<file path="src/rtl/jk_pkg.sv">
// Shared types and helpers for the JK bank driver: FSM states, request modes
// and the per-bit JK excitation used for word loads.
package jk_pkg;

  typedef enum logic [1:0] {
    IDLE  = 2'd0,
    APPLY = 2'd1,
    CHECK = 2'd2
  } state_t;

  localparam logic MODE_LOAD   = 1'b0;
  localparam logic MODE_TOGGLE = 1'b1;

  // Returns {j, k} that moves a cell from q_cur to q_tgt without using J=K=1.
  function automatic logic [1:0] jk_excite(input logic q_cur, input logic q_tgt);
    return {~q_cur & q_tgt, q_cur & ~q_tgt};
  endfunction

endpackage

</file>
<file path="src/rtl/jk_cell.sv">
// Single JK flip-flop: 00 hold, 01 clear, 10 set, 11 toggle; sync active-high reset.
module jk_cell (
  input  logic clk,
  input  logic reset,
  input  logic j,
  input  logic k,
  output logic q
);

  always_ff @(posedge clk) begin
    if (reset) begin
      q <= 1'b0;
    end else begin
      case ({j, k})
        2'b01:   q <= 1'b0;
        2'b10:   q <= 1'b1;
        2'b11:   q <= ~q;
        default: q <= q;
      endcase
    end
  end

endmodule

</file>
<file path="src/rtl/jk_bank_driver.sv">
// Drives a bank of JK cells to a requested word or toggles a mask, then
// verifies the result and keeps a saturating count of bits changed.
//
// state | meaning
// IDLE  | ready for a request, bank held
// APPLY | registered J/K presented to the bank
// CHECK | bank compared against the expected word, done issued next edge
module jk_bank_driver
  import jk_pkg::*;
#(
  parameter int WIDTH = 8,
  parameter int CNT_W = 16
) (
  input  logic             clk,
  input  logic             reset,
  input  logic             tgt_valid,
  output logic             tgt_ready,
  input  logic             tgt_mode,
  input  logic [WIDTH-1:0] tgt_data,
  output logic [WIDTH-1:0] q,
  output logic             done,
  output logic             err,
  output logic [CNT_W-1:0] toggle_cnt
);

  localparam int SW = CNT_W + 7;

  state_t           state, state_nxt;
  logic [WIDTH-1:0] exp_q, j_q, k_q;
  logic [WIDTH-1:0] exp_nxt, j_nxt, k_nxt;
  logic [WIDTH-1:0] j_cell, k_cell;
  logic [WIDTH-1:0] diff;
  logic [1:0]       jk;
  logic [5:0]       pop;
  logic [SW-1:0]    sum;
  logic [CNT_W-1:0] cnt_nxt;
  logic             hs;

  always_ff @(posedge clk) begin
    if (reset) state <= IDLE;
    else       state <= state_nxt;
  end

  always_comb begin
    state_nxt = state;
    tgt_ready = 1'b0;
    j_cell    = '0;
    k_cell    = '0;
    case (state)
      IDLE: begin
        tgt_ready = ~reset;
        if (tgt_valid && !reset) state_nxt = APPLY;
      end
      APPLY: begin
        j_cell    = j_q;
        k_cell    = k_q;
        state_nxt = CHECK;
      end
      CHECK:   state_nxt = IDLE;
      default: state_nxt = IDLE;
    endcase
  end

  assign hs = tgt_valid & tgt_ready;

  always_comb begin
    exp_nxt = (tgt_mode == MODE_TOGGLE) ? (q ^ tgt_data) : tgt_data;
    j_nxt   = '0;
    k_nxt   = '0;
    jk      = '0;
    for (int i = 0; i < WIDTH; i++) begin
      if (tgt_mode == MODE_TOGGLE) jk = {tgt_data[i], tgt_data[i]};
      else                         jk = jk_excite(q[i], tgt_data[i]);
      j_nxt[i] = jk[1];
      k_nxt[i] = jk[0];
    end
  end

  // Bits that will change equals popcount of the J|K excitation, i.e. q ^ exp.
  always_comb begin
    diff = q ^ exp_nxt;
    pop  = '0;
    for (int i = 0; i < WIDTH; i++) pop = pop + 6'(diff[i]);
    sum     = SW'(toggle_cnt) + SW'(pop);
    cnt_nxt = (|sum[SW-1:CNT_W]) ? {CNT_W{1'b1}} : sum[CNT_W-1:0];
  end

  always_ff @(posedge clk) begin
    if (reset) begin
      exp_q      <= '0;
      j_q        <= '0;
      k_q        <= '0;
      done       <= 1'b0;
      err        <= 1'b0;
      toggle_cnt <= '0;
    end else begin
      done <= (state == CHECK);
      if (state == CHECK) err <= (q != exp_q);
      if (hs) begin
        exp_q      <= exp_nxt;
        j_q        <= j_nxt;
        k_q        <= k_nxt;
        toggle_cnt <= cnt_nxt;
      end
    end
  end

  for (genvar i = 0; i < WIDTH; i++) begin : g_cell
    jk_cell u_cell (
      .clk   (clk),
      .reset (reset),
      .j     (j_cell[i]),
      .k     (k_cell[i]),
      .q     (q[i])
    );
  end

endmodule

</file>
<file path="config.mk">
export PLATFORM = asap7
export DESIGN_NAME = jk_bank_driver
export DESIGN_NICKNAME = d
export VERILOG_FILES = /design/src/rtl/jk_pkg.sv /design/src/rtl/jk_cell.sv /design/src/rtl/jk_bank_driver.sv
export SDC_FILE = /design/constraint.sdc
export NUM_CORES = 1
export LEC_CHECK = 0
export BUFFER_PORTS_ARGS = -buffer_cell BUFx2_ASAP7_75t_R
export CAP_MARGIN = 20
export CORE_ASPECT_RATIO = 1.4
export CORE_MARGIN = 0.5
export CORE_UTILIZATION = 40
export CORNER = WC
export CTS_BUF_LIST = BUFx8_ASAP7_75t_R BUFx16f_ASAP7_75t_R
export CTS_CLUSTER_DIAMETER = 15
export DETAILED_ROUTE_END_ITERATION = 7
export GPL_TIMING_DRIVEN = 0
export HOLD_SLACK_MARGIN = 8.0
export PLACE_DENSITY = 0.61
export SLEW_MARGIN = 20
export SYNTH_ARGS = -nofsm -noshare
export SYNTH_HDL_FRONTEND = slang
export SYNTH_SLANG_ARGS = --single-unit
</file>
<file path="constraint.sdc">
# times in ps, capacitances in fF
create_clock -name clk -period 3630 [get_ports clk]
set_clock_uncertainty 5 [all_clocks]
set_input_delay 544.5 -clock clk [delete_from_list [all_inputs] [get_ports clk]]
set_output_delay 544.5 -clock clk [all_outputs]
set_load 0.5 [all_outputs]
</file>
[After elaboration in Yosys (flattened, before gate mapping)]
Cells that the tools add are included.
Cells by class
  add/sub/neg operators: 8
  equal/unequal tests: 28
  multiplexer cells: 23
  bitwise gates (word level): 36
  reduce and logical (&&, ||, !) cells: 12
Operator list (count)
  2-bit equality test, second input constant: 17
  8-bit 2-to-1 mux: 3
  1-bit case mux with 3 select lines: 8
  3-bit nonzero test: 8
  2-bit by 1-bit equality test with 1-bit output, second input constant: 9
  2-bit 2-to-1 mux: 9
  16-bit by 6-bit adder with 17-bit output: 1
  1-bit bitwise AND: 17
  1-bit NOT: 17
  16-bit 2-to-1 mux: 1
  8-bit bitwise XOR: 2
  6-bit by 1-bit adder with 6-bit output: 2
  8-bit inequality test: 1
  7-bit OR reduction: 1
  5-bit by 1-bit adder with 6-bit output: 1
  4-bit by 1-bit adder with 5-bit output: 1
  3-bit by 1-bit adder with 4-bit output: 1
  2-bit case mux with 2 select lines: 1
  2-bit by 1-bit adder with 3-bit output: 1
  1-bit by 1-bit adder with 2-bit output: 1
  2-bit logical NOT: 1
  2-bit inequality test, second input constant: 1
  1-bit logical AND: 1
  1-bit logical NOT: 1
  1-bit 2-to-1 mux: 1
Storage, ports and cells
  bits in registers: 52
  bits of input ports: 12
  output and inout bits: 27
  word-level logic and storage cells: 122

[Logic depth before layout (Yosys ltp)]
Gate-level depths: netlist of run 1.
  depth in word-level cells: 13
  mapped depth: 18
  gate-level depth less buffers: 16

[By module]
From an unflattened synthesis of run 1, not the netlist that was laid out.
Unflattened totals
  cell total of the unflattened synthesis: 392
  area total of the unflattened synthesis: 47.924 um2
By module, submodules not included
  jk_bank_driver: times used 1, cells an instance 352, area an instance 42.909 um2, seq. area each 12.830 um2
  jk_cell: times used 8, cells an instance 5, area an instance 0.627 um2, seq. area each 0.292 um2

[Worst setup path before layout of run 1]
OpenSTA, ideal clock, no wires.
  kind: input-to-reg
  from: input port tgt_mode
  to: register toggle_cnt[5]
  library setup time: 27.6 ps
  arrival time: 1531.7 ps
  required time: 3597.4 ps
  path slack: 2065.7 ps
  stages on the path: 18
  path buffers: 2
  cell sequence: BUFx2 OR2x2 XNOR2x2 FAx1 INVx1 FAx1 INVx1 FAx1 FAx1 INVx1 FAx1 INVx1 MAJx2 OR4x1 OR3x1 OAI21x1 OA211x2 BUFx2
Between the ends
  cells in the longest elaborated chain, start to end: 12
Ends and longest elaborated chain
  start: declaration: line jk_bank_driver.sv:18  | input logic tgt_mode,
  8-bit 2-to-1 mux *: line jk_bank_driver.sv:67  | exp_nxt = (tgt_mode == MODE_TOGGLE) ? (q ^ tgt_data) : tgt_data;
  8-bit bitwise XOR *: line jk_bank_driver.sv:81  | diff = q ^ exp_nxt;
  1-bit by 1-bit adder with 2-bit output: line jk_bank_driver.sv:83  | for (int i = 0; i < WIDTH; i++) pop = pop + 6'(diff[i]);
  2-bit by 1-bit adder with 3-bit output: line jk_bank_driver.sv:83
  3-bit by 1-bit adder with 4-bit output: line jk_bank_driver.sv:83
  4-bit by 1-bit adder with 5-bit output: line jk_bank_driver.sv:83
  5-bit by 1-bit adder with 6-bit output: line jk_bank_driver.sv:83
  6-bit by 1-bit adder with 6-bit output: line jk_bank_driver.sv:83
  6-bit by 1-bit adder with 6-bit output *: line jk_bank_driver.sv:83
  16-bit by 6-bit adder with 17-bit output *: line jk_bank_driver.sv:84  | sum = SW'(toggle_cnt) + SW'(pop);
  7-bit OR reduction: line jk_bank_driver.sv:85  | cnt_nxt = (|sum[SW-1:CNT_W]) ? {CNT_W{1'b1}} : sum[CNT_W-1:0];
  16-bit 2-to-1 mux *: line jk_bank_driver.sv:85
  end signal: assignment: line jk_bank_driver.sv:103  | toggle_cnt <= cnt_nxt;
  end: declaration: line jk_bank_driver.sv:23  | output logic [CNT_W-1:0] toggle_cnt
Every way passes the cells marked *; elsewhere a longest branch is shown, timed or not.
A chain may end at the register's enable or synchronous reset.

[Worst setup path after layout of run 1]
Same ends and word-level chain as after synthesis.

==> flow_summary.toml, run 1 <==
[die]
dieArea_sq_um = 148
io-pin-count = 39
core_sq_um = 121
initial_core_util = 0.410
dieHeight_microns = 14.2
rows = 48
die_w_microns = 10.4

[place]
port_buffers = 38
hpwl_microns = 771
pre_cts_slack_ps = 1902
place.gp.congestion = 0.529

[logic_synthesis]
yosysMostFrequentCell = "BUFx2"
synth_cell_type_count = 33
synth_warnings = 1
synth.avg_cell_area_sq_um = 0.122
syn_area_sq_um = 49.7
ys_ff_latch = 52
synth_area_leader_cell = "DFFHQNx1"
yosysSeqAreaShare = 0.305
synth_common_cells = "53 x BUFx2, 52 x DFFHQNx1, 46 x INVx1"
syn_nets = 425
synthArstFlopShare = 0
yosys_most_used_dff = "DFFHQNx1"
postSynthCellCount = 408
synth.area.top_cells = "DFFHQNx1 31%, BUFx2 7.8%, OA211x2 7.5%, NAND2x1 6.2%, XNOR2x2 6.1%"
yosysTopAreaCellShare = 0.305

[cts]
clk_latency_ps = 71
numClockSinks = 52
cts_resized = 0
cts_made_buffers = 5
cts_tree = "done"
cts_setup_buffers = 0
cts_root_buf = "BUFx8"
hold_buffers = 0
htreeDepth = 2
cts_buffer_depth = 2
clk_pin_slew_ps = 29

[critical_path]
critPathSlowestCell = "FAx1"
critPathArrivalTime_ps = 1691
startpoint = "tgt_mode"
critPathTopFamily = "adder cells"
reg2reg_from = "g_cell[0].u_cell.q"
cp-end-kind = "register"
critical_path_class = "in -> reg"
crit_buf_inv = 7
critPathMaxFanout = 10
cp_cell_sequence = "BUFx2 -> BUFx2 -> OR2x2 -> XNOR2x2 -> FAx1 -> INVx1 -> FAx1 -> INVx1 -> FAx1 -> FAx1 -> INVx1 -> FAx1 -> INVx1 -> MAJx2 -> OR4x1 -> OR3x1 -> OAI21x1 -> OA211x2 -> BUFx2"
cp_common_cell = "FAx1"
critical-path-max-stage-delay_ps = 176
critPathRequiredTime_ps = 3678
setup.worst_path.start_class = "input port"

[detailed_routing]
num_vias = 3456
ant_nets = 0
drtPass1Iterations = 4
drtIter0Drc = 67
drc_errors = 0
vias_per_cell = 6.28
drt_wl_total_microns = 1040
wire_per_inst_microns = 1.89

[final_layout]
syn2layout_area_growth_pct = 13.4
drive_gt1_frac = 0.443
antennaDiodeCount = 0
fin_nets = 470

[global_routing]
m3_usage = 0.211
grt_max_degree = 16
grt_pass1_wl_microns = 1650
grt_pass1_vias = 3373
grt_util_m2 = 0.178
use_m4 = 0.0183
grt-ovfl-total = 0
busiest_layer = "M3"
grt_usage = 0.0893

[worst_hold_path]
holdCritPathClass = "reg -> reg"
worstHoldStart = "k_q[7]"

[pwr]
p_per_area_nw_per_um2 = 588
p_leak_nw = 723
ir_drop_mv = 0.244

[timing]
worstMarginPinSlew_ps = 218
hold_viol = 0
max_freq_mhz = 609
final.period_utilization = 0.453
relSlewSlack = 0.319
slew_viol_final = 0
timing.final.ws_setup_ps = 1987
min_period_ps = 1643
fin_tns_setup_ps = 0
rsz0062_at_grt = "false"
finalSetupViolCount = 0

[run]
cap_violations = 0

[run_status]
status = "finished, final reports clean"
-- path summary, 6_finish.rpt --
check,endpoint,slack (ps),cells past startpoint
worst max-delay path,toggle_cnt[5],1987,19
worst min-delay path,k_q[7],86,1
worst max register to register,toggle_cnt[5],2457,17
worst min register to register,k_q[7],86,1
-- cell type report --
class	count	area [sq um]
Clock inverter	3	0.190
Sequential cell	52	15.2
Clock buffer	5	0.875
Multi-Input combinational cell	250	28.0
Tap cell	96	2.80
Inverter	49	2.27
Fill cell	664	64.8
Buffer	57	4.21
Timing Repair Buffer	38	2.77
-- sequential cells by signal, summed over array words and instances, names as in the netlist --
signal           flops
toggle_cnt          16
k_q                  8
state                2
g_cell.u_cell.q      8
exp_q                8
done                 1
j_q                  8
err                  1
-- metal layers --
layer | vias to the layer above | wire, microns
M1 | 1428 | -
M2 | 1883 | 382
M3 | 124 | 584
M5 | 0 | 18
M4 | 21 | 55
M6 | 0 | 0
M7 | - | 0
-- cells in the final DEF, fill, tap and decap left out, drive strengths merged, types with 8 or more instances in the layout --
master and instances:
INV 52, AND2 10, OA21 12, NOR2 12, DFFHQN 52, AO21 12, XNOR2 19, OAI21 15
OR2 8, NAND2 36, BUF 100, OR4 15, XOR2 11, OA211 32, OR3 18, AND3 15
-- power by group --
group	leakage, nW	internal (mW)	total [mW]	switching, mW
Clock	19.0	0.00391	0.00843	0.00450
Combinational	567	0.00461	0.00984	0.00466
Sequential	137	0.0142	0.0148	0.000463
-- through the flow --
stage	instances	hold WS, ps	cell area, sq um	utilization	power, mW
after global routing	550	87.3	56.3	0.465	0.0341
final	550	86.0	56.3	0.465	0.0331
after detailed placement	542	86.6	55.2	0.456	0.0252
after floorplan	408	82.9	49.7	-	0.0236
after CTS	550	86.9	56.3	0.465	0.0333
after global placement	542	86.8	55.2	0.456	0.0251
-- kinds of logic after synthesis --
logic type      after synthesis  synth area share
compound gates               86             0.203
flops                        52             0.305
fa+ha+maj                     8            0.0285
buf+inv                     106             0.131
simple gates                126             0.236
xor+xnor                     30            0.0969
Power figures use the tool's default switching activity.
==> inputs of run 2 (changes only) <==
--- a/config.mk
+++ b/config.mk
@@ -16,7 +16,7 @@
 export DETAILED_ROUTE_END_ITERATION = 7
 export GPL_TIMING_DRIVEN = 0
 export HOLD_SLACK_MARGIN = 8.0
-export PLACE_DENSITY = 0.61
+export PLACE_DENSITY = 0.63
 export SLEW_MARGIN = 20
 export SYNTH_ARGS = -nofsm -noshare
 export SYNTH_HDL_FRONTEND = slang
==> constraint.sdc (replaced) <==
# times in ps, capacitances in fF
create_clock -name clk -period 1380 [get_ports clk]
set_clock_uncertainty 5 [all_clocks]
set_input_delay 207 -clock clk [delete_from_list [all_inputs] [get_ports clk]]
set_output_delay 207 -clock clk [all_outputs]
set_load 0.5 [all_outputs]
==> run 2 against run 1 <==
  * Non-clock buffer count did not move
  * Core utilization is 0.52 points higher
  * Highest routed layer unchanged
  * First-iteration DRC count fell by 33%
  * Power increased to 2.9 times the previous value
  * Setup slack worse by 1900 ps
  * Final cell count unchanged
  * Critical path depth stayed put
==> flow_summary.toml, run 2 (same netlist as run 1, synthesis figures left out) <==
[cts]
numClockSinks = 52
cts_buffer_depth = 2
clk_latency_ps = 71
cts_setup_buffers = 0
clk_pin_slew_ps = 29
cts_tree = "done"
cts_resized = 0
htreeDepth = 2
cts_made_buffers = 5
cts_root_buf = "BUFx8"
hold_buffers = 0

[global_routing]
grt_pass1_wl_microns = 1600
m3_usage = 0.192
grt_util_m2 = 0.185
grt_usage = 0.0861
busiest_layer = "M3"
grt_pass1_vias = 3285
grt-ovfl-total = 0
grt_max_degree = 17
use_m4 = 0.0172

[place]
place.gp.congestion = 0.529
hpwl_microns = 752
placed_cells = 542
pre_cts_slack_ps = -13.7
port_buffers = 38

[timing]
finalSetupViolCount = 0
final.period_utilization = 0.953
fin_tns_setup_ps = 0
timing.final.ws_setup_ps = 64.8
relSlewSlack = 0.294
slew_viol_final = 0
max_freq_mhz = 760
hold_viol = 0
worstMarginPinSlew_ps = 226
rsz0062_at_grt = "false"
min_period_ps = 1315

[detailed_routing]
drt_wl_total_microns = 995
drc_errors = 0
drtPass1Iterations = 3
wire_per_inst_microns = 1.81
vias_per_cell = 6.35
drtIter0Drc = 45
num_vias = 3494
ant_nets = 0

[final_layout]
multi_input_area_sq_um = 28.0
syn2layout_area_growth_pct = 14.6
top_register = "toggle_cnt"
mostFrequentLayoutCells = "91 x BUFx2, 52 x DFFHQNx1, 46 x INVx1"
finalNonFillerCells = 550
seq_area_sq_um = 15.2
fill_cells = 660
fin_nets = 470
final_common_cell = "BUFx2"
antennaDiodeCount = 0
drive_gt1_frac = 0.447
largest_reg_flops = 16

[die]
core_sq_um = 121
dieArea_sq_um = 148
rows = 48
io-pin-count = 39
die_w_microns = 10.4
dieHeight_microns = 14.2
initial_core_util = 0.410

[pwr]
ir_drop_mv = 0.723
p_per_area_nw_per_um2 = 1670
p_leak_nw = 738
finalPower_mw = 0.0952

[run_status]
status = "finished, final reports clean"

[critical_path]
crit_buf_inv = 7
critPathTopFamily = "adder cells"
cp-end-kind = "register"
critical_path_class = "in -> reg"
cp_cell_sequence = "BUFx2 -> BUFx2 -> OR2x2 -> XNOR2x2 -> FAx1 -> INVx1 -> FAx1 -> INVx1 -> FAx1 -> FAx1 -> INVx1 -> FAx1 -> INVx1 -> MAJx2 -> OR4x1 -> OR3x1 -> OAI21x1 -> OA211x2 -> BUFx2"
critical-path-max-stage-delay_ps = 181
critPathRequiredTime_ps = 1429
critPathSlowestCell = "FAx1"
cp_common_cell = "FAx1"
setup.worst_path.start_class = "input port"
critPathArrivalTime_ps = 1364
critPathMaxFanout = 10

[worst_hold_path]
holdCritPathClass = "reg -> reg"

[run]
cap_violations = 0
## run 2: final cells by class
type | count | share of cell area
Multi-Input combinational cell | 250 | 0.492
Clock buffer | 8 | 0.0297
Buffer | 57 | 0.0740
Inverter | 49 | 0.0400
Tap cell | 96 | 0.0492
Sequential cell | 52 | 0.266
Timing Repair Buffer | 38 | 0.0487
## run 2: final timing paths
check / startpoint / to / slack, ps / cells after the start
worst max register to register: g_cell[2].u_cell.q / toggle_cnt[5] / 196 / 17
worst min register to register: k_q[7] / k_q[7] / 88 / 1
worst max-delay path: tgt_mode / toggle_cnt[5] / 65 / 19
worst min-delay path: k_q[7] / k_q[7] / 88 / 1
## run 2: routing by layer
metal,vias up,routed length [microns]
M4,19,51
M2,1922,388
M7,-,0
M6,0,0
M1,1428,-
M5,0,16
M3,125,539
## run 2: through the flow
| stage | hold slack [ps] | cell area, sq um | utilization |
|---|---|---|---|
| after floorplan | 82.9 | 49.7 | - |
| after global placement | 87.0 | 55.2 | 0.456 |
| after detailed placement | 87.6 | 55.2 | 0.456 |
| after CTS | 88.0 | 56.9 | 0.470 |
| after global routing | 93.2 | 56.9 | 0.470 |
| final | 88.1 | 56.9 | 0.470 |
## run 2: power breakdown
group,switching (mW),internal (mW),total [mW]
clock,0.0123,0.0192,0.0316
sequential,0.00123,0.0374,0.0388
combinational,0.0122,0.0121,0.0249
total,0.0257,0.0688,0.0952
==> inputs of run 3 (changes only) <==
--- a/config.mk
+++ b/config.mk
@@ -5,6 +5,7 @@
 export SDC_FILE = /design/constraint.sdc
 export NUM_CORES = 1
 export LEC_CHECK = 0
+export ABC_CLOCK_PERIOD_IN_PS = 1380
 export BUFFER_PORTS_ARGS = -buffer_cell BUFx2_ASAP7_75t_R
 export CAP_MARGIN = 20
 export CORE_ASPECT_RATIO = 1.4
@@ -20,4 +21,6 @@
 export SLEW_MARGIN = 20
 export SYNTH_ARGS = -nofsm -noshare
 export SYNTH_HDL_FRONTEND = slang
+export SYNTH_HIERARCHICAL = 1
+export SYNTH_MINIMUM_KEEP_SIZE = 0
 export SYNTH_SLANG_ARGS = --single-unit
==> run 3 against run 2 <==
  * Flip-flop and latch count unchanged
  * Routed wire length fell by 6.8%
  * Largest power group unchanged
  * Clock power is 14% lower
  * Count of clock-buffer cells in the layout down 1
  * Synthesized cell count down 3.9%
  * Via count shrank 7.0%
  * Final cell count down 3.3%
  * Sequential power about the same
  * Critical path type unchanged
==> flow_summary.toml, run 3 <==
[run_status]
status = "finished, final reports clean"

[pwr]
p_leak_nw = 706
ir_drop_mv = 0.673
p_per_area_nw_per_um2 = 1620

[timing]
slew_viol_final = 0
final.period_utilization = 0.954
rsz0062_at_grt = "false"
max_freq_mhz = 760
min_period_ps = 1316
fin_tns_setup_ps = 0
hold_viol = 0
relSlewSlack = 0.360
worstMarginPinSlew_ps = 205
holdWs_ps = 79.7
finalSetupViolCount = 0

[detailed_routing]
wire_per_inst_microns = 1.74
drtIter0Drc = 55
num_vias = 3250
vias_per_cell = 6.11
wl_m4_microns = 48
drtPass1Iterations = 3
wl_m2_microns = 373
drc_errors = 0
top_layer_used = "M5"
drt_wl_total_microns = 927
ant_nets = 0
route.m3.wl_microns = 484

[logic_synthesis]
yosysTopAreaCellShare = 0.316
syn_nets = 409
synth.area.top_cells = "DFFHQNx1 32%, XNOR2x2 9.4%, NAND2x1 7.5%, OA211x2 7.1%, BUFx2 5.9%"
postSynthCellCount = 392
synth_area_leader_cell = "DFFHQNx1"
yosysMostFrequentCell = "DFFHQNx1"
yosys_most_used_dff = "DFFHQNx1"
synth.avg_cell_area_sq_um = 0.122
syn_area_sq_um = 47.9
synth_common_cells = "52 x DFFHQNx1, 50 x INVx1, 41 x NAND2x1"
yosysSeqAreaShare = 0.316
synth_warnings = 40
synthArstFlopShare = 0
synth_cell_type_count = 31
ys_ff_latch = 52

[place]
port_buffers = 38
hpwl_microns = 693
place.gp.congestion = 0.518

[worst_hold_path]
holdCritPathClass = "reg -> reg"

[critical_path]
setup.worst_path.start_class = "input port"
critical_path_class = "in -> reg"
critPathRequiredTime_ps = 1443
critPathArrivalTime_ps = 1379
critPathMaxFanout = 10
cp-end-kind = "register"

[run]
cap_violations = 0

[die]
rows = 47
core_sq_um = 116
dieArea_sq_um = 143
io-pin-count = 39
die_w_microns = 10.3
dieHeight_microns = 14.0
initial_core_util = 0.411

[global_routing]
grt_pass1_wl_microns = 1480
grt_usage = 0.0839
grt_max_degree = 16
grt-ovfl-total = 0
grt_pass1_vias = 3171

[final_layout]
final_common_cell = "BUFx2"
fin_nets = 454
syn2layout_area_growth_pct = 14.5
mostFrequentLayoutCells = "77 x BUFx2, 52 x DFFHQNx1, 51 x INVx1"
largest_reg_flops = 16
drive_gt1_frac = 0.438
top_register = "toggle_cnt"
antennaDiodeCount = 0

[cts]
clk_latency_ps = 71
cts_resized = 0
cts_buffer_depth = 2
cts_setup_buffers = 0
cts_tree = "done"
numClockSinks = 52
htreeDepth = 2
hold_buffers = 0
cts_made_buffers = 5
cts_root_buf = "BUFx8"
clk_pin_slew_ps = 28
run 3: cell types whose count changed after synthesis, moves of 4 or more:
cell     previous run  this run
AND5x1              4         0
AOI21x1             5        11
BUFx2              53        39
BUFx6f              0         5
INVx1              46        50
NAND2x1            35        41
OAI21x1            15         5
OR3x1              18        11
XNOR2x2            19        28
XOR2x2             11         2
run 3: cells by family (layout without fill, tap and decap cells):
| logic type | after synthesis | in the layout | share of synthesized area |
|---|---|---|---|
| AOI/OAI and AO/OA | 79 | 79 | 0.188 |
| adders and majority gates | 8 | 8 | 0.0295 |
| xor gates and xnor gates | 30 | 30 | 0.100 |
| and+or+nand+nor | 125 | 125 | 0.238 |
| buffers and inverters | 98 | 144 | 0.128 |
| DFF | 52 | 52 | 0.316 |
run 3: critical path, cell delays in order:
cell	delay, ps
BUFx2	37
INVx1	45
BUFx2	69
NAND2x1	39
XNOR2x2	64
FAx1	125
INVx1	31
FAx1	62
INVx1	30
FAx1	156
FAx1	81
INVx1	44
FAx1	53
INVx1	30
MAJx2	56
OR4x1	73
OR2x2	47
OR3x1	43
OA211x2	53
BUFx3	28
run 3: path summary, 6_finish.rpt:
| check | startpoint | to | slack (ps) | cells after the start |
|---|---|---|---|---|
| hold / removal | toggle_cnt[15] | toggle_cnt[15] | 80 | 1 |
| hold reg to reg | toggle_cnt[15] | toggle_cnt[15] | 80 | 1 |
| setup / recovery | tgt_mode | toggle_cnt[12] | 64 | 20 |
| setup reg to reg | g_cell[0].u_cell/q | toggle_cnt[12] | 226 | 18 |
run 3: per-layer routing:
layer	vias up	global-route usage
M3	118	0.180
M2	1765	0.186
M5	0	0.0199
M7	-	0
M6	0	0
M1	1345	-
M4	22	0.0177
run 3: area by class of cell:
type / count / area, sq um
multi-input combinational: 242 / 26.6
fill: 645 / 61.6
sequential: 52 / 15.2
buffer: 47 / 3.86
tap: 94 / 2.74
inverter: 51 / 2.26
clock buffer: 7 / 1.37
timing repair buffer: 38 / 2.77
clock inverter: 1 / 0.0437
run 3: where the power goes:
part | leakage, nW | switching (mW) | total [mW] | internal [mW]
clock network | 27.2 | 0.0116 | 0.0271 | 0.0155
logic | 542 | 0.0107 | 0.0230 | 0.0118
registers | 137 | 0.00113 | 0.0387 | 0.0375
run 3: through the flow:
| step | area (sq um) | std cells | total power, mW | util | worst slack [ps] |
|---|---|---|---|---|---|
| 3_3_place_gp | 53.4 | 524 | 0.0629 | 0.459 | -8.06 |
| 5_1_grt | 54.9 | 532 | 0.0915 | 0.471 | 9.52 |
| 2_1_floorplan | 47.9 | 392 | 0.0594 | - | 146 |
| 3_5_place_dp | 53.4 | 524 | 0.0631 | 0.459 | -20.3 |
| 6_report | 54.9 | 532 | 0.0889 | 0.471 | 63.8 |
| 4_1_cts | 54.9 | 532 | 0.0894 | 0.471 | 54.0 |
